<file path="src/rtl/alu_seq_pkg.sv">
// Shared types for the ALU command sequencer: opcodes, idle opcode, response entry and FSM state.
package alu_seq_pkg;

  typedef enum logic [2:0] {
    OP_ADD = 3'b000,
    OP_SUB = 3'b001,
    OP_AND = 3'b010,
    OP_OR  = 3'b011,
    OP_XOR = 3'b100
  } alu_op_e;

  // AND of zero operands never raises Error, so it is safe to drive on idle cycles.
  localparam logic [2:0] IDLE_OP = 3'b010;

  // Widest tag the response FIFO can carry; narrower tags are zero-extended.
  localparam int TAG_W_MAX = 16;

  typedef struct packed {
    logic [31:0]          result;
    logic                 error;
    logic [TAG_W_MAX-1:0] tag;
  } rsp_entry_t;

  typedef enum logic {
    ST_RUN   = 1'b0,
    ST_FLUSH = 1'b1
  } seq_state_e;

endpackage

</file>
<file path="src/rtl/alu_seq_fifo.sv">
// Synchronous first-word-fall-through FIFO of response entries with occupancy count and clear.
module alu_seq_fifo
  import alu_seq_pkg::*;
#(
  parameter  int DEPTH = 4,
  localparam int AW    = $clog2(DEPTH)
) (
  input  logic       clk,
  input  logic       rst,
  input  logic       clear,
  input  logic       push,
  input  rsp_entry_t wdata,
  input  logic       pop,
  output rsp_entry_t rdata,
  output logic       empty,
  output logic [AW:0] count
);

  rsp_entry_t        mem_q [DEPTH];
  logic [AW-1:0]     wr_ptr_q;
  logic [AW-1:0]     rd_ptr_q;
  logic [AW:0]       count_q;
  logic              full;
  logic              do_push;
  logic              do_pop;

  assign empty   = (count_q == '0);
  assign full    = (count_q == (AW+1)'(DEPTH));
  assign do_pop  = pop && !empty;
  // A push into a full FIFO is only taken when the head leaves on the same edge.
  assign do_push = push && (!full || do_pop);

  always_ff @(posedge clk) begin
    if (rst || clear) begin
      wr_ptr_q <= '0;
      rd_ptr_q <= '0;
      count_q  <= '0;
    end else begin
      if (do_push) wr_ptr_q <= wr_ptr_q + AW'(1);
      if (do_pop)  rd_ptr_q <= rd_ptr_q + AW'(1);
      case ({do_push, do_pop})
        2'b10:   count_q <= count_q + (AW+1)'(1);
        2'b01:   count_q <= count_q - (AW+1)'(1);
        default: ;
      endcase
    end
  end

  always_ff @(posedge clk) begin
    if (do_push) mem_q[wr_ptr_q] <= wdata;
  end

  assign rdata = mem_q[rd_ptr_q];
  assign count = count_q;

endmodule

</file>
<file path="src/rtl/alu_op_sequencer.sv">
// ALU command front end: issues one op per cycle, tracks it through the ALU latency and returns
// tagged results in order through a credit-protected FIFO. Define ALU_SEQ_STATS_EN for counters.
module alu_op_sequencer
  import alu_seq_pkg::*;
#(
  parameter int ALU_LAT   = 1,
  parameter int RSP_DEPTH = 4,
  parameter int TAG_W     = 4
) (
  input  logic             clk,
  input  logic             rst,
  input  logic             cmd_valid,
  output logic             cmd_ready,
  input  logic [31:0]      cmd_a,
  input  logic [31:0]      cmd_b,
  input  logic [2:0]       cmd_op,
  input  logic [TAG_W-1:0] cmd_tag,
  input  logic             flush,
  output logic [31:0]      alu_a,
  output logic [31:0]      alu_b,
  output logic [2:0]       alu_opcode,
  input  logic [31:0]      alu_result,
  input  logic             alu_error,
  output logic             rsp_valid,
  input  logic             rsp_ready,
  output logic [31:0]      rsp_result,
  output logic             rsp_error,
  output logic [TAG_W-1:0] rsp_tag,
  output logic             busy,
  output seq_state_e       dbg_state
`ifdef ALU_SEQ_STATS_EN
  ,
  output logic [31:0]      stat_issued,
  output logic [31:0]      stat_errors
`endif
);

  localparam int CW = $clog2(RSP_DEPTH) + 1;
  localparam int FW = $clog2(ALU_LAT + 1);

  seq_state_e       state_q, state_d;
  logic [FW-1:0]    flush_cnt_q, flush_cnt_d;
  logic             iss_vld_q;
  logic [TAG_W-1:0] iss_tag_q;
  logic             pipe_vld_q [ALU_LAT];
  logic [TAG_W-1:0] pipe_tag_q [ALU_LAT];
  logic [CW-1:0]    inflight_q;
  logic [CW-1:0]    fifo_count;
  logic             fifo_empty;
  logic             fifo_clear;
  rsp_entry_t       head;
  logic             tail_vld;
  logic             credit_ok;
  logic             accept;
  logic             push;
  logic             pop;
  logic             head_tag_unused;

  // Both streams transfer on a rising edge where valid and ready are high together;
  // cmd_ready is derived from registered state only.
  assign tail_vld  = pipe_vld_q[ALU_LAT-1];
  assign credit_ok = (inflight_q + fifo_count) < CW'(RSP_DEPTH);
  assign accept    = cmd_valid && cmd_ready;
  assign pop       = rsp_valid && rsp_ready;

  always_ff @(posedge clk) begin
    if (rst) begin
      state_q     <= ST_RUN;
      flush_cnt_q <= '0;
    end else begin
      state_q     <= state_d;
      flush_cnt_q <= flush_cnt_d;
    end
  end

  // FLUSH lasts ALU_LAT+1 cycles, enough for the newest issued op to leave the tail.
  always_comb begin
    state_d     = state_q;
    flush_cnt_d = flush_cnt_q;
    case (state_q)
      ST_RUN: begin
        if (flush) begin
          state_d     = ST_FLUSH;
          flush_cnt_d = FW'(ALU_LAT);
        end
      end
      ST_FLUSH: begin
        if (flush_cnt_q == '0) state_d = ST_RUN;
        else                   flush_cnt_d = flush_cnt_q - FW'(1);
      end
      default: state_d = ST_RUN;
    endcase
  end

  always_comb begin
    cmd_ready  = 1'b0;
    rsp_valid  = 1'b0;
    push       = 1'b0;
    fifo_clear = 1'b0;
    case (state_q)
      ST_RUN: begin
        cmd_ready = !rst && credit_ok;
        rsp_valid = !fifo_empty;
        push      = tail_vld;
      end
      ST_FLUSH: fifo_clear = (flush_cnt_q == '0);
      default: ;
    endcase
  end

  always_ff @(posedge clk) begin
    if (rst) begin
      iss_vld_q  <= 1'b0;
      iss_tag_q  <= '0;
      inflight_q <= '0;
      alu_a      <= '0;
      alu_b      <= '0;
      alu_opcode <= IDLE_OP;
      for (int i = 0; i < ALU_LAT; i++) begin
        pipe_vld_q[i] <= 1'b0;
        pipe_tag_q[i] <= '0;
      end
    end else begin
      iss_vld_q     <= accept;
      iss_tag_q     <= cmd_tag;
      pipe_vld_q[0] <= iss_vld_q;
      pipe_tag_q[0] <= iss_tag_q;
      for (int i = 1; i < ALU_LAT; i++) begin
        pipe_vld_q[i] <= pipe_vld_q[i-1];
        pipe_tag_q[i] <= pipe_tag_q[i-1];
      end
      // The tail always leaves the pipe, whether it is pushed or discarded by a flush.
      case ({accept, tail_vld})
        2'b10:   inflight_q <= inflight_q + CW'(1);
        2'b01:   inflight_q <= inflight_q - CW'(1);
        default: ;
      endcase
      if (accept) begin
        alu_a      <= cmd_a;
        alu_b      <= cmd_b;
        alu_opcode <= cmd_op;
      end else begin
        alu_a      <= '0;
        alu_b      <= '0;
        alu_opcode <= IDLE_OP;
      end
    end
  end

  alu_seq_fifo #(
    .DEPTH (RSP_DEPTH)
  ) u_fifo (
    .clk   (clk),
    .rst   (rst),
    .clear (fifo_clear),
    .push  (push),
    .wdata ('{result: alu_result, error: alu_error, tag: TAG_W_MAX'(pipe_tag_q[ALU_LAT-1])}),
    .pop   (pop),
    .rdata (head),
    .empty (fifo_empty),
    .count (fifo_count)
  );

  assign head_tag_unused = ^head.tag;
  assign rsp_result      = rsp_valid ? head.result : '0;
  assign rsp_error       = rsp_valid && head.error;
  assign rsp_tag         = rsp_valid ? head.tag[TAG_W-1:0] : '0;
  assign busy            = (inflight_q != '0) || !fifo_empty || (state_q == ST_FLUSH);
  assign dbg_state       = state_q;

`ifdef ALU_SEQ_STATS_EN
  logic [31:0] stat_issued_q;
  logic [31:0] stat_errors_q;

  always_ff @(posedge clk) begin
    if (rst) begin
      stat_issued_q <= '0;
      stat_errors_q <= '0;
    end else begin
      if (accept)             stat_issued_q <= stat_issued_q + 32'd1;
      if (push && alu_error)  stat_errors_q <= stat_errors_q + 32'd1;
    end
  end

  assign stat_issued = stat_issued_q;
  assign stat_errors = stat_errors_q;
`endif

endmodule

</file>
<file path="config.mk">
export PLATFORM = asap7
export DESIGN_NAME = alu_op_sequencer
export DESIGN_NICKNAME = d
export VERILOG_FILES = /design/src/rtl/alu_seq_pkg.sv /design/src/rtl/alu_seq_fifo.sv /design/src/rtl/alu_op_sequencer.sv
export SDC_FILE = /design/constraint.sdc
export NUM_CORES = 1
export LEC_CHECK = 0
export ABC_AREA = 1
export BUFFER_PORTS_ARGS = -buffer_cell BUFx2_ASAP7_75t_R
export CAP_MARGIN = 20
export CORE_ASPECT_RATIO = 2
export CORE_MARGIN = 3
export CORE_UTILIZATION = 58
export CORNER = TC
export CTS_BUF_LIST = BUFx4_ASAP7_75t_R
export CTS_CLUSTER_SIZE = 20
export DETAILED_ROUTE_END_ITERATION = 16
export GPL_TIMING_DRIVEN = 0
export PLACE_DENSITY = 0.89
export SYNTH_ARGS = -nofsm -noshare
export SYNTH_HDL_FRONTEND = slang
export SYNTH_SLANG_ARGS = --single-unit
</file>
<file path="constraint.sdc">
# times in ps, capacitances in fF
create_clock -name clk -period 420 [get_ports clk]
set_input_delay 42 -clock clk [delete_from_list [all_inputs] [get_ports clk]]
set_output_delay 42 -clock clk [all_outputs]
set_load 1 [all_outputs]
</file>
<file path="asap7_excerpts/config.mk">
# Some lines of asap7/config.mk
# A value set with ?= is a default, which the design's own settings replace.
export DONT_USE_CELLS          = *x1p*_ASAP7* *xp*_ASAP7*
export DONT_USE_CELLS          += SDF* ICG*
export IO_PLACER_H             ?= M4
export IO_PLACER_V             ?= M5
export MIN_ROUTING_LAYER       ?= M2
export MIN_CLK_ROUTING_LAYER   ?= M4
export MAX_ROUTING_LAYER       ?= M7
</file>
<file path="asap7_excerpts/tech.lef">
# Some lines of asap7/lef/asap7_tech_1x_201209.lef
LAYER M1
  TYPE ROUTING ;
  DIRECTION VERTICAL ;
  PITCH 0.036 ;
  WIDTH 0.018 ;
END M1
LAYER M2
  TYPE ROUTING ;
  DIRECTION HORIZONTAL ;
  WIDTH 0.018 ;
  PITCH 0.045 0.036 ;
END M2
LAYER M3
  TYPE ROUTING ;
  DIRECTION VERTICAL ;
  PITCH 0.036 ;
  WIDTH 0.018 ;
END M3
LAYER M4
  TYPE ROUTING ;
  DIRECTION HORIZONTAL ;
  PITCH 0.048 ;
  WIDTH 0.024 ;
END M4
LAYER M5
  TYPE ROUTING ;
  DIRECTION VERTICAL ;
  PITCH 0.048 ;
  WIDTH 0.024 ;
END M5
LAYER M6
  TYPE ROUTING ;
  DIRECTION HORIZONTAL ;
  PITCH 0.064 ;
  WIDTH 0.032 ;
END M6
LAYER M7
  TYPE ROUTING ;
  DIRECTION VERTICAL ;
  PITCH 0.064 ;
  WIDTH 0.032 ;
  TYPE ROUTING ;
  DIRECTION VERTICAL ;
END M7
# Some lines of asap7/lef/asap7sc7p5t_28_R_1x_220121a.lef
SITE asap7sc7p5t
  CLASS CORE ;
  SIZE 0.054 BY 0.270 ;
END asap7sc7p5t
</file>
<file path="asap7_excerpts/setRC.tcl">
# Some lines of asap7/setRC.tcl
# Resistance in kohm and capacitance in fF, per um of wire. Final timing uses extracted values instead.
set_layer_rc -layer M2 -resistance 4.62311E-02 -capacitance 1.84542E-01
set_layer_rc -layer M3 -resistance 3.63251E-02 -capacitance 1.53955E-01
set_layer_rc -layer M4 -resistance 2.03083E-02 -capacitance 1.89434E-01
set_layer_rc -layer M5 -resistance 1.93005E-02 -capacitance 1.71593E-01
set_layer_rc -layer M6 -resistance 1.18619E-02 -capacitance 1.76146E-01
set_layer_rc -layer M7 -resistance 1.25311E-02 -capacitance 1.47030E-01
set_wire_rc -signal -resistance 3.23151E-02 -capacitance 1.73323E-01
set_wire_rc -clock -resistance 5.13971E-02 -capacitance 1.44549E-01
</file>
<file path="asap7_excerpts/cells.lib">
/* Parts of the Liberty data used for synthesis and timing (excerpt, values as in the source).
   Cells: for some kinds of gate, the type with the most instances after synthesis of run 1. It also
   covers part of the worst setup path after layout of run 1. Some of that path's arcs have their
   delay table, with only the index points near the path's slews and loads. Of an arc's conditions,
   only those that set its delay on the path are kept. The other tables are samples, cut to their
   first index points. All files have the units and conditions of the first. Other cells, attributes
   and tables are omitted. */
/* asap7/lib/NLDM/asap7sc7p5t_AO_RVT_TT_nldm_211120.lib.gz */
library (asap7sc7p5t_AO_RVT_TT_nldm_211120) {
  delay_model : table_lookup;
  capacitive_load_unit (1,ff);
  leakage_power_unit : "1pW";
  time_unit : "1ps";
  voltage_unit : "1V";
  nom_temperature : 25;
  nom_voltage : 0.7;
  operating_conditions (PVT_0P7V_25C) {
    process : 1;
    temperature : 25;
    voltage : 0.7;
  }
  lu_table_template (delay_template_7x7_x1) {
    variable_1 : input_net_transition;
    variable_2 : total_output_net_capacitance;
  }
  cell (AO21x1_ASAP7_75t_R) {
    area : 0.08748;
    leakage_power () {
      value : 121.333;
    }
    pin (Y) {
      direction : output;
      function : "(A1 * A2) + (B)";
    }
    pin (A1) {
      direction : input;
      capacitance : 0.556025;
    }
    pin (A2) {
      direction : input;
      capacitance : 0.57002;
    }
    pin (B) {
      direction : input;
      capacitance : 0.570737;
    }
  }
  cell (AOI21x1_ASAP7_75t_R) {
    area : 0.11664;
    pin (Y) {
      direction : output;
      function : "(!A1 * !B) + (!A2 * !B)";
      timing () {
        related_pin : "B";
        timing_sense : negative_unate;
        timing_type : combinational;
        when : "(A1 * !A2)";
        cell_rise (delay_template_7x7_x1) {
          index_1 ("40, 80");
          index_2 ("0.72, 1.44");
          values ( \
            "19.17, 23.2923", \
            "24.8988, 30.3837" \
          );
        }
      }
    }
    pin (A1) {
      direction : input;
      capacitance : 1.11252;
    }
    pin (A2) {
      direction : input;
      capacitance : 0.963289;
    }
    pin (B) {
      direction : input;
      capacitance : 1.13437;
    }
  }
}
/* asap7/lib/NLDM/asap7sc7p5t_INVBUF_RVT_TT_nldm_220122.lib.gz */
library (asap7sc7p5t_INVBUF_RVT_TT_nldm_211120) {
  lu_table_template (delay_template_7x7_x1) {
    variable_1 : input_net_transition;
    variable_2 : total_output_net_capacitance;
  }
  cell (BUFx2_ASAP7_75t_R) {
    area : 0.0729;
    pin (Y) {
      direction : output;
      function : "A";
      timing () {
        related_pin : "A";
        timing_sense : positive_unate;
        timing_type : combinational;
        cell_rise (delay_template_7x7_x1) {
          index_1 ("20, 40, 80");
          index_2 ("1.44, 2.88, 5.76");
          values ( \
            "22.2077, 25.515, 31.5351", \
            "27.6291, 31.04, 37.1229", \
            "34.9755, 38.488, 44.615" \
          );
        }
      }
    }
    pin (A) {
      direction : input;
      capacitance : 0.534279;
    }
  }
  cell (BUFx6f_ASAP7_75t_R) {
    area : 0.1458;
    pin (Y) {
      direction : output;
      function : "A";
      timing () {
        related_pin : "A";
        timing_sense : positive_unate;
        timing_type : combinational;
        cell_rise (delay_template_7x7_x1) {
          index_1 ("10, 20");
          index_2 ("2.88, 5.76");
          values ( \
            "16.4199, 18.8364", \
            "19.7255, 22.1322" \
          );
        }
      }
    }
    pin (A) {
      direction : input;
      capacitance : 1.20287;
    }
  }
  cell (INVx1_ASAP7_75t_R) {
    area : 0.04374;
    leakage_power () {
      value : 51.1588;
    }
    pin (Y) {
      direction : output;
      function : "!A";
    }
    pin (A) {
      direction : input;
      capacitance : 0.619928;
    }
  }
  cell (INVx2_ASAP7_75t_R) {
    area : 0.05832;
    pin (Y) {
      direction : output;
      function : "!A";
      timing () {
        related_pin : "A";
        timing_sense : negative_unate;
        timing_type : combinational;
        cell_fall (delay_template_7x7_x1) {
          index_1 ("10, 20");
          index_2 ("5.76, 11.52, 23.04");
          values ( \
            "14.5092, 23.8839, 42.5137", \
            "18.1067, 27.4291, 46.1422" \
          );
        }
      }
    }
    pin (A) {
      direction : input;
      capacitance : 1.19281;
    }
  }
}
/* asap7/lib/NLDM/asap7sc7p5t_OA_RVT_TT_nldm_211120.lib.gz */
library (asap7sc7p5t_OA_RVT_TT_nldm_211120) {
  lu_table_template (delay_template_7x7_x1) {
    variable_1 : input_net_transition;
    variable_2 : total_output_net_capacitance;
  }
  cell (OA21x2_ASAP7_75t_R) {
    area : 0.10206;
    pin (Y) {
      direction : output;
      function : "(A1 * B) + (A2 * B)";
      timing () {
        related_pin : "A1";
        timing_sense : positive_unate;
        timing_type : combinational;
        cell_rise (delay_template_7x7_x1) {
          index_1 ("10, 20, 40");
          index_2 ("1.44, 2.88, 5.76");
          values ( \
            "22.5516, 26.2269, 32.6024", \
            "25.8528, 29.4723, 35.859", \
            "31.4207, 35.1185, 41.488" \
          );
        }
      }
    }
    pin (A1) {
      direction : input;
      capacitance : 0.554684;
    }
    pin (A2) {
      direction : input;
      capacitance : 0.584891;
    }
    pin (B) {
      direction : input;
      capacitance : 0.572654;
    }
  }
}
/* asap7/lib/NLDM/asap7sc7p5t_SEQ_RVT_TT_nldm_220123.lib */
library (asap7sc7p5t_SEQ_RVT_TT_nldm_220123) {
  lu_table_template (delay_template_7x7) {
    variable_1 : input_net_transition;
    variable_2 : total_output_net_capacitance;
  }
  power_lut_template (passive_power_template_7x1) {
    variable_1 : input_transition_time;
  }
  cell (DFFHQNx1_ASAP7_75t_R) {
    area : 0.2916;
    leakage_power () {
      value : 229.737;
    }
    pin (QN) {
      direction : output;
      function : "IQN";
    }
    pin (CLK) {
      direction : input;
      capacitance : 0.474736;
      internal_power () {
        when : "(!D * !QN)";
        fall_power (passive_power_template_7x1) {
          index_1 ("5, 10, 20");
          values ( \
            "0.573837, 0.570405, 0.564506" \
          );
        }
      }
    }
    pin (D) {
      direction : input;
      capacitance : 0.558822;
    }
    ff (IQN,IQNN) {
      clocked_on : "CLK";
      next_state : "!D";
    }
  }
  cell (DFFHQNx2_ASAP7_75t_R) {
    area : 0.30618;
    pin (QN) {
      direction : output;
      function : "IQN";
      timing () {
        related_pin : "CLK";
        timing_sense : non_unate;
        timing_type : rising_edge;
        cell_fall (delay_template_7x7) {
          index_1 ("10, 20");
          index_2 ("1.44, 2.88, 5.76, 11.52");
          values ( \
            "58.7106, 64.7409, 74.138, 87.8668", \
            "62.0202, 68.0518, 77.445, 91.1746" \
          );
        }
      }
    }
    pin (CLK) {
      direction : input;
      capacitance : 0.474859;
    }
    pin (D) {
      direction : input;
      capacitance : 0.559029;
    }
    ff (IQN,IQNN) {
      clocked_on : "CLK";
      next_state : "!D";
    }
  }
}
/* asap7/lib/NLDM/asap7sc7p5t_SIMPLE_RVT_TT_nldm_211120.lib.gz */
library (asap7sc7p5t_SIMPLE_RVT_TT_nldm_211120) {
  lu_table_template (delay_template_7x7_x1) {
    variable_1 : input_net_transition;
    variable_2 : total_output_net_capacitance;
  }
  cell (NAND2x2_ASAP7_75t_R) {
    area : 0.1458;
    pin (Y) {
      direction : output;
      function : "(!A) + (!B)";
      timing () {
        related_pin : "A";
        timing_sense : negative_unate;
        timing_type : combinational;
        cell_rise (delay_template_7x7_x1) {
          index_1 ("40, 80, 160");
          index_2 ("2.88, 5.76");
          values ( \
            "25.2834, 32.0861", \
            "34.6813, 43.8463", \
            "47.9293, 60.3941" \
          );
        }
      }
    }
    pin (A) {
      direction : input;
      capacitance : 1.92205;
    }
    pin (B) {
      direction : input;
      capacitance : 2.03952;
    }
  }
  cell (NOR2x1_ASAP7_75t_R) {
    area : 0.08748;
    leakage_power () {
      value : 82.0628;
    }
    pin (Y) {
      direction : output;
      function : "(!A * !B)";
    }
    pin (A) {
      direction : input;
      capacitance : 1.00136;
    }
    pin (B) {
      direction : input;
      capacitance : 1.01718;
    }
  }
}
</file>
-- After elaboration in Yosys (flattened, before gate mapping)
Memory sizes are Yosys's and may differ from the RTL's. A register that Yosys moved wholly into a read port is not among the register bits.
Index checks and enable logic that the tools add are counted.
Widths: inputs -> output; s select.
- word-level logic and storage cells: 77
- memories: 3
- register bits: 84
- RAM bits: 153
- output and inout bits: 108
- input port bits: 109
- mux-type cells: 25
- bitwise operators: 3
- equal/unequal tests: 6
- reduce and logical (&&, ||, !) cells: 20
- magnitude comparators: 1
- $add $sub $neg: 8
- memory list (memory ; words ; width ; rd ports ; clocked after Yosys merged registers in ; write ports ; line ; source):
    u_fifo.mem_q ; 4 ; 37 ; 1 ; 1 ; 1 ; alu_seq_fifo.sv:19 ; rsp_entry_t mem_q [DEPTH];
    pipe_tag_q ; 1 ; 4 ; 1 ; 0 ; 1 ; alu_op_sequencer.sv:46 ; logic [TAG_W-1:0] pipe_tag_q [ALU_LAT];
    pipe_vld_q ; 1 ; 1 ; 1 ; 0 ; 1 ; alu_op_sequencer.sv:45 ; logic pipe_vld_q [ALU_LAT];
- operator list (operator ; number):
    $mux 32 ; 1
    $mux 1 ; 16
    $pmux 3 s2 ; 2
    $mux 4 ; 2
    $add 3x1->3 const B ; 2
    $logic_and 1x1->1 ; 6
    $sub 3x1->3 const B ; 2
    $add 2x1->2 const B ; 2
    $eq 2x1->1 const B ; 2
    $eq 2x2->1 const B ; 2
    $logic_or 1x1->1 ; 4
    $mux 2 ; 2
    $pmux 1 s2 ; 2
    $reduce_bool 2->1 ; 2
    $reduce_or 4->1 ; 1
    $add 3x3->3 ; 1
    $eq 3x3->1 const B ; 1
    $logic_not 1->1 ; 3
    $logic_not 3->1 ; 1
    $lt 3x3->1 const B ; 1
    $not 1->1 ; 3
    $reduce_bool 3->1 ; 1
    $ne 2x2->1 const B ; 1
    $reduce_or 2->1 ; 1
    2 further kinds ; 2

-- Depth between registers and ports, before layout
Gate-level depths: netlist of run 1.
- word-level depth: 9
- depth in mapped cells: 12
- gate-level depth less buffers: 9

-- Cells and area by module
A second synthesis of run 1 with hierarchy kept.
- cell total of the unflattened synthesis: 1313
- area total of the unflattened synthesis: 175.981 um2
- modules (own cells, without submodules) (module ; cells each ; area each (um2) ; times used):
    alu_seq_fifo ; 971 ; 131.497 ; 1
    alu_op_sequencer ; 342 ; 44.484 ; 1

-- Worst setup path before layout of run 1
No wires, ideal clock.
- kind: reg2reg
- start: register u_fifo.count_q[0], in the netlist u_fifo.count[0]
- end: memory u_fifo.mem_q[1][27] (netlist name)
- data required time: 399.6 ps
- slack: 97.9 ps
- buffers on the path: 3
- period minus slack after synthesis: 322.1 ps
- cell stages (with the launch flop): 12
- arrival: 301.7 ps
- path through: DFFHQNx1 NAND2x2 OA21x2 BUFx6f NAND2x2 AO21x2 NOR2x2 INVx2 BUFx6f BUFx12f OR3x1 NAND2x1
- longest elaborated chain between the ends: 9
- elaborated cells between the ends (all ways): 11
- RTL lines (item ; line ; source):
    from (decl) ; alu_seq_fifo.sv:22 ; logic [AW:0] count_q;
    from (signal assigned) ; alu_seq_fifo.sv:42 ; 2'b10: count_q <= count_q + (AW+1)'(1);
    from (signal assigned) ; alu_seq_fifo.sv:43 ; 2'b01: count_q <= count_q - (AW+1)'(1);
    $logic_not 3->1 ; alu_seq_fifo.sv:27 ; assign empty = (count_q == '0);
    $logic_not 1->1 ; alu_op_sequencer.sv:103 ; rsp_valid = !fifo_empty;
    $mux 1 ; alu_op_sequencer.sv:100 ; case (state_q)
    named net rsp_valid ; alu_op_sequencer.sv:24 ; output logic rsp_valid,
    $logic_and 1x1->1 ; alu_op_sequencer.sv:64 ; assign pop = rsp_valid && rsp_ready;
    $logic_and 1x1->1 ; alu_seq_fifo.sv:29 ; assign do_pop = pop && !empty;
    $logic_or 1x1->1 ; alu_seq_fifo.sv:31 ; assign do_push = push && (!full || do_pop);
    $logic_and 1x1->1 ; alu_seq_fifo.sv:31 ;
    $mux 1 ; alu_seq_fifo.sv:50 ; if (do_push) mem_q[wr_ptr_q] <= wdata;
    $mux 1 (implied by the code) ; alu_seq_fifo.sv:50 ;
    to (decl) ; alu_seq_fifo.sv:19 ;
The timed path passes the listed nets, and every way through them passes these cells.

-- Final worst setup path of run 1
- start: register u_fifo.count_q[0], in the netlist u_fifo.count[0]
- end: output rsp_result[23]
- longest elaborated chain between the ends: 4
- RTL lines (item ; line ; source):
    $logic_not 3->1 ; alu_seq_fifo.sv:27 ;
    $logic_not 1->1 ; alu_op_sequencer.sv:103 ;
    $mux 1 ; alu_op_sequencer.sv:100 ;
    $mux 32 ; alu_op_sequencer.sv:165 ; assign rsp_result = rsp_valid ? head.result : '0;
    to (decl) ; alu_op_sequencer.sv:26 ; output logic [31:0] rsp_result,
No other way between the ends.

-- Use of the excerpt's cells after synthesis of run 1
- instances and area (cell ; number ; area (um2)):
    AO21x1 ; 299 ; 26.157
    DFFHQNx1 ; 239 ; 69.692
    INVx1 ; 127 ; 5.555
    NOR2x1 ; 93 ; 8.136
    BUFx2 ; 59 ; 4.301
    AOI21x1 ; 45 ; 5.249
    BUFx6f ; 9 ; 1.312
    OA21x2 ; 3 ; 0.306
    NAND2x2 ; 2 ; 0.292
    INVx2 ; 1 ; 0.058
    types not in the excerpt (13) ; 235 ; 22.628
    total ; 1112 ; 143.686

-- Worst setup path after layout of run 1, arc by arc
Extracted parasitics: loads include the wires, and delays are computed at the effective capacitance, not at the whole load.
- kind: reg2out
- clock arrival at the launching flip-flop: 92.0 ps
- arc by arc (cell ; arc ; edge in and out ; wire delay to the input (ps) ; input transition (ps) ; fanout ; load capacitance (fF) ; arc delay (ps)):
    DFFHQNx2 ; CLK to QN ; rise to fall ; 0.0 ; 18.6 ; 4 ; 5.34 ; 75.4
    NAND2x2 ; A to Y ; fall to rise ; 0.4 ; 40.3 ; 5 ; 4.67 ; 29.4
    OA21x2 ; A1 to Y ; rise to rise ; 0.6 ; 33.6 ; 1 ; 1.70 ; 30.2
    BUFx6f ; A to Y ; rise to rise ; 0.3 ; 13.9 ; 3 ; 4.74 ; 19.1
    INVx2 ; A to Y ; rise to fall ; 0.3 ; 11.6 ; 10 ; 13.35 ; 26.6
    BUFx3 ; A to Y ; fall to fall ; 1.5 ; 50.5 ; 10 ; 15.19 ; 43.1
    AOI21x1 ; B to Y ; fall to rise ; 8.1 ; 50.2 ; 1 ; 0.73 ; 20.7
    BUFx2 ; A to Y ; rise to rise ; 0.1 ; 23.0 ; 1 ; 1.31 ; 22.6
- arrival: 370.6 ps
- data required time: 378.0 ps
- slack: 7.4 ps

==> reports/results.txt, run 1 <==
fmax -> 2.42 GHz
htree depth -> 2
sequential cell area fraction in the yosys report -> 48.5%
worst reg2reg endpoint -> u_fifo.mem_q[2][19]
# Max-Cap Violations -> 0
CP Data Arrival Time -> 371 ps
grt ovf -> 0
largest area contributor in the netlist -> DFFHQNx1
CP bufs+invs -> 4
CP endpoint kind -> primary output
fin nets -> 1741
count of final max-slew check failures -> 0
VDD IR max -> 0.00638 V
r2r setup slk -> 66 ps
DR vias/cell -> 6.52
GR Util M4 -> 8.06%
Slew @ Worst Pin -> 78.4 ps
Seq cells post-synth -> 239
Routed WL per cell -> 2.36 µm
LEAKAGE -> 178 nW
delay-heaviest family, CP -> buffers and inverters
DP Wirelength -> 2860 µm
drt first-iter violations -> 229
TritonCTS clock tree -> built
Slew HR -> 75.5%
Reg-to-Reg Start -> u_fifo.count[0]
ANT cells -> 0
antenna-violating nets left -> 0
Post-synth ARST share -> 0%
RSZ-0062 raised after global routing -> yes
core area -> 242 µm²
die height -> 28.3 µm
worst hold slack -> 4.08 ps
DRC viols -> 0
Syn Nets -> 1221
Post-CTS Setup Bufs -> 0
gp weighted congestion -> 0.576
slowest stage delay, CP -> 75 ps
final core utilization -> 78.4%
cell count along the critical path -> 7
Max FO, Critical Path -> 10
vias in the first global route -> 11700
vias -> 11900
clk buf depth -> 3
clk slew on worst S/H paths -> 20 ps
grt M3 use -> 21.3%
io pins -> 217
CP Launch Type -> flop
Syn. warnings -> 1
share of layout cells above drive strength 1 -> 42.9%
Crit path required time -> 378 ps
most common cell in the synthesized netlist -> AO21x1
min Tclk post-route -> 413 ps
hold-critical path endpoint -> alu_b[18]
worst skew pair latency -> 93 ps
Tcrit/Tclk final -> 98.2%
largest family of logic cells by synthesized area -> compound AO/OA/AOI/OAI gates
Starting Density -> 59.3%
worst hold start -> cmd_b[18]
worst reg2reg path depth -> 9
Max Clock Skew -> 6.94 ps
slowest CP cell -> DFFHQNx2
Fin. Hold Viols -> 0
Hold Path Stages -> 4
GR peak layer -> M3
area delta synth->final -> 32.1%
CP cell instances -> NAND2x2 -> OA21x2 -> BUFx6f -> INVx2 -> BUFx3 -> AOI21x1 -> BUFx2
XOR/XNOR Fraction of Synth Area -> 0.446%
Primary FF master, synth -> DFFHQNx1
FP Rows -> 81
total track usage -> 10.1%
total CTS buffers -> 38
syn avg cell area -> 0.129 µm²
status -> finished clean
Final setup violation count -> 0
post-synth top area share -> 48.5%
area share of fa/ha/maj cells after synthesis -> 0%
Area contributors post-synth -> DFFHQNx1 49%, AO21x1 18%, NOR2x1 5.7%
Die X -> 17.1 µm
final instance area -> 190 µm²
Distinct cells, synth -> 23
simple-gate area share of the yosys netlist -> 16.7%
wirelength, routed -> 4290 µm
Hold Crit Class -> in -> reg
die area -> 484 µm²
post-synthesis cell count -> 1112
first-pass GRT wire length -> 6300 µm
Cell Pwr Density -> 8710 mW/mm²
Root Driver -> BUFx4
compound-cell area share of the yosys netlist -> 25.7%
clock sink total -> 239
M2 usage -> 17.5%
Setup Crit Path Kind -> reg -> out
Cell Area, Synth -> 144 µm²
largest net degree at the start of global routing -> 11
placed cell areas -> 164 µm²
Tot Pwr -> 1.65 mW
TritonRoute pass-1 iters -> 4
synth cell count leaders -> 299 x AO21x1, 239 x DFFHQNx1, 127 x INVx1
port bufs -> 215
final cells by class:
class / count / area, µm²
clock buffer: 57 / 5.82
clock inverter: 8 / 0.467
buffer: 80 / 6.91
inverter: 128 / 5.63
timing repair buffer: 480 / 35.0
tap: 162 / 4.72
sequential: 239 / 69.7
fill: 1077 / 52.3
multi-input combinational: 665 / 61.5
sequential cells by signal, summed over array words and instances (netlist names), named ones only:
register         count
alu_b               32
iss_vld_q            1
u_fifo.rd_ptr_q      2
iss_tag_q            4
dbg_state            1
u_fifo.count         3
u_fifo.wr_ptr_q      2
inflight_q           3
alu_opcode           3
pipe_vld_q           1
flush_cnt_q          1
pipe_tag_q           4
alu_a               32
u_fifo.mem_q       148
worst register-to-register path, stage by stage, from the launching register on:
cell      delay (ps)
DFFHQNx2          75
NAND2x2           30
OA21x2            31
BUFx6f            19
NAND2x2           16
AO21x2            39
NOR2x1            17
BUFx3             34
BUFx2             49
AO21x1            29
how the worst max path moves through the flow:
stage / startpoint / to / slack [ps]
final: u_fifo.count[0] / rsp_result[23] / 7
after global routing: u_fifo.count[0] / rsp_result[23] / -3
after CTS: u_fifo.count[0] / rsp_result[24] / 6
after detailed placement: u_fifo.count[0] / rsp_result[29] / 69
after global placement: u_fifo.count[0] / rsp_result[29] / 69
after floorplan: u_fifo.count[0] / u_fifo.mem_q[1][27] / 98
per-stage QoR:
step / instances / TNS [ps] / setup WS (ps)
2_1_floorplan: 1112 / 0 / 97.9
3_3_place_gp: 1489 / 0 / 69.4
3_5_place_dp: 1489 / 0 / 68.7
4_1_cts: 1805 / 0 / 6.28
5_1_grt: 1819 / -28.2 / -3.31
6_report: 1819 / 0 / 7.41
placed cells by master, fill, tap and decap left out, drive strengths merged:
cell type  count
NOR3           1
AND3           4
OR3           38
NOR2          94
OA21           3
XOR2           4
AO21         300
NAND3          2
DFFHQN       239
OAI21         44
NAND2         57
OR5            1
AND2          72
AOI21         45
INV          136
BUF          617
layer usage:
layer | vias to the layer above | routed length (µm) | share of wire [%]
M5 | 0 | 111 | 2.6
M1 | 4631 | - | -
M2 | 6231 | 1240 | 29
M4 | 94 | 825 | 19
M6 | 0 | 0 | 0
M3 | 912 | 2110 | 49
M7 | - | 0 | 0
what timing repair did:
action / 4_1_cts / 5_1_grt
endpoints found under the hold margin: 215 / 14
hold buffers: 251 / 14
endpoints found under the setup margin: 30 / 29
resized for setup: 4 / 2
cell families (layout without fill, tap and decap cells):
family / after synthesis / in the layout
AOI/OAI and AO/OA: 392 / 392
and+or+nand+nor: 269 / 269
DFF: 239 / 239
buffers and inverters: 208 / 753
xor gates and xnor gates: 4 / 4
where the power goes:
group / switching, mW / total (mW) / internal (mW) / leakage, nW
Clock: 0.238 / 0.482 / 0.245 / 7.21
Sequential: 0.0448 / 0.827 / 0.782 / 53.2
Combinational: 0.150 / 0.343 / 0.193 / 117
No activity file was read; power rests on OpenSTA's default activity.
==> run 2: changes to the inputs <==
--- a/config.mk
+++ b/config.mk
@@ -10,7 +10,7 @@
 export CAP_MARGIN = 20
 export CORE_ASPECT_RATIO = 2
 export CORE_MARGIN = 3
-export CORE_UTILIZATION = 58
+export CORE_UTILIZATION = 59
 export CORNER = TC
 export CTS_BUF_LIST = BUFx4_ASAP7_75t_R
 export CTS_CLUSTER_SIZE = 20
@@ -19,4 +19,6 @@
 export PLACE_DENSITY = 0.89
 export SYNTH_ARGS = -nofsm -noshare
 export SYNTH_HDL_FRONTEND = slang
+export SYNTH_HIERARCHICAL = 1
+export SYNTH_MINIMUM_KEEP_SIZE = 0
 export SYNTH_SLANG_ARGS = --single-unit
==> run 2 against run 1 <==
Against the previous run:
- sequential power up 2%
- non-clock buffer count up 40
- critical endpoint is now cmd_ready
- hold slack better by 6.2 ps
- setup slack better by 6.6 ps
==> reports/results.txt, run 2 <==
worst skew pair latency -> 93 ps (about the same)
Fin. Hold Viols -> 0 (unchanged)
# Max-Cap Violations -> 0 (unchanged)
Final setup violation count -> 0 (unchanged)
fmax -> 2.46 GHz (+1.6%)
Reg-to-Reg Start -> u_fifo/count[1]
Cell Pwr Density -> 8480 mW/mm² (-2.6%)
gp weighted congestion -> 0.588 (+2.1%)
largest net degree at the start of global routing -> 11 (unchanged)
FF+latch area -> 69.7 µm² (about the same)
clk buf depth -> 3 (unchanged)
TritonRoute pass-1 iters -> 4 (unchanged)
DP Wirelength -> 2950 µm (+3.2%)
commonest non-fill, non-tap cell in the layout -> BUFx2
Root Driver -> BUFx4
clk slew on worst S/H paths -> 19 ps (about the same)
Hold Crit Class -> in -> reg
fin nets -> 1759 (+1.0%)
FP Rows -> 81 (unchanged)
LEAKAGE -> 190 nW (+6.8%)
area delta synth->final -> 32.9%
port bufs -> 216 (+0.47%)
CP Launch Type -> flop
DR vias/cell -> 6.72 (+3.0%)
Tcrit/Tclk final -> 96.7% (-1.6 points)
total CTS buffers -> 38 (unchanged)
most frequent cells in the layout -> 547 x BUFx2, 239 x DFFHQNx1, 194 x AO21x1
core area -> 243 µm² (+0.49%)
Routed WL per cell -> 2.45 µm (+3.7%)
post-synthesis cell count -> 1102 (-0.90%)
drt first-iter violations -> 218 (-4.8%)
CP Data Arrival Time -> 364 ps (-7 ps)
total placed cells including tap cells -> 1479 (-0.67%)
syn avg cell area -> 0.133 µm² (+3.3%)
htree depth -> 2 (unchanged)
vias in the first global route -> 12000 (+2.4%)
Die X -> 17.2 µm (+0.20%)
Slew @ Worst Pin -> 80.1 ps (+1.65 ps)
max FFs per register -> 148 (unchanged)
Crit path required time -> 378 ps (about the same)
worst reg2reg endpoint -> u_fifo/mem_q[3][33]
clock sink total -> 239 (unchanged)
antenna-violating nets left -> 0 (unchanged)
vias -> 12300 (+3.9%)
Starting Density -> 60.4% (+1.1 points)
CP endpoint kind -> primary output
grt ovf -> 0 (unchanged)
TritonCTS clock tree -> built
Cell Area, Synth -> 147 µm² (+2.3%)
share of layout cells above drive strength 1 -> 44.4% (+1.4 points)
area of the multi-input gates -> 63.8 µm² (+3.6%)
RSZ-0062 raised after global routing -> no
Syn. warnings -> 33 (+32)
hold-critical path endpoint -> u_fifo/mem_q[3][26]
worst reg2reg path depth -> 12 (+3)
r2r setup slk -> 14 ps (-51 ps)
Setup Crit Path Kind -> reg -> out
die area -> 486 µm² (+0.44%)
Post-Layout Cell Count -> 1835 (+0.88%)
Tot Pwr -> 1.66 mW (+0.37%)
Largest regs -> u_fifo/mem_q x148, alu_a x32, alu_b x32
worst hold slack -> 10.3 ps (+6.17 ps)
DRC viols -> 0 (unchanged)
Max Clock Skew -> 5.82 ps (-1.12 ps)
wirelength, routed -> 4490 µm (+4.6%)
io pins -> 217 (unchanged)
count of final max-slew check failures -> 0 (unchanged)
status -> finished clean
Filler cells -> 1035 (-3.9%)
VDD IR max -> 0.00537 V (-16%)
Slew HR -> 75.0% (-0.52 points)
min Tclk post-route -> 406 ps (-6.59 ps)
first-pass GRT wire length -> 6570 µm (+4.3%)
worst hold start -> alu_result[9]
die height -> 28.3 µm (+0.24%)
setup_tns -> 0 ps (unchanged)
total track usage -> 10.6% (+0.53 points)
Max FO, Critical Path -> 10 (unchanged)
Hold Path Stages -> 4 (unchanged)
ANT cells -> 0 (unchanged)
Largest Register -> u_fifo/mem_q
## run 2: metrics by stage
step                      cell area (µm²)  utilization, %  setup slack, ps
after global placement                167            68.8            -17.3
after detailed placement              167            68.8            -24.1
final                                 196            80.4             14.0
after CTS                             195            80.1             6.66
after global routing                  196            80.4           0.0779
after floorplan                       147               -             32.9
## run 2: cell type report
class                      count  share of cell area, %
buffer                        90                   4.76
clock buffer                  60                   3.13
clock inverter                 3                 0.0895
inverter                      96                   2.21
multi-input combinational    675                   32.6
sequential                   239                   35.6
tap                          162                   2.42
timing repair buffer         510                   19.1
## run 2: where the power goes
group	internal [mW]	leakage (nW)	switching [mW]	total (mW)
registers	0.793	53.0	0.0526	0.846
logic	0.187	130	0.135	0.322
clock network	0.254	7.32	0.237	0.491
total	1.23	190	0.424	1.66
## run 2: worst max path at each step
stage | startpoint | slack [ps] | cells past startpoint | endpoint
CTS | flop | 7 | 8 | rsp_result[16]
global route | u_fifo/count[1] | 0.08 | 9 | cmd_ready
global placement | u_fifo/count[0] | -17 | 11 | u_fifo/mem_q[1][20]
detailed placement | u_fifo/count[0] | -24 | 11 | u_fifo/mem_q[1][20]
floorplan | u_fifo/count[0] | 33 | 12 | u_fifo/mem_q[3][29]
finish | u_fifo/count[2] | 14 | 9 | cmd_ready
## run 2: what timing repair did
action	CTS	global route
resized for setup	5	1
pin swaps	3	2
hold buffers	280	3
setup endpoints to repair	152	134
endpoints found under the hold margin	215	3
setup buffers	5	6
## run 2: routing by layer
metal	vias to the layer above	GRT usage, %	wire length [µm]	part of all wire, %
M1	4677	-	-	-
M2	6430	18.3	1290	29
M3	1093	22.9	2210	49
M4	132	7.75	824	18
M5	0	2.67	157	3.5
M6	0	0	0	0
M7	-	0	0	0
## run 2: critical path: stages, from the launching register on
cell,delay [ps]
DFFHQNx1,55
BUFx6f,23
INVx2,14
XOR2x2,43
AOI211x1,16
BUFx6f,26
NOR2x2,16
BUFx6f,26
BUFx12f,23
BUFx2,21
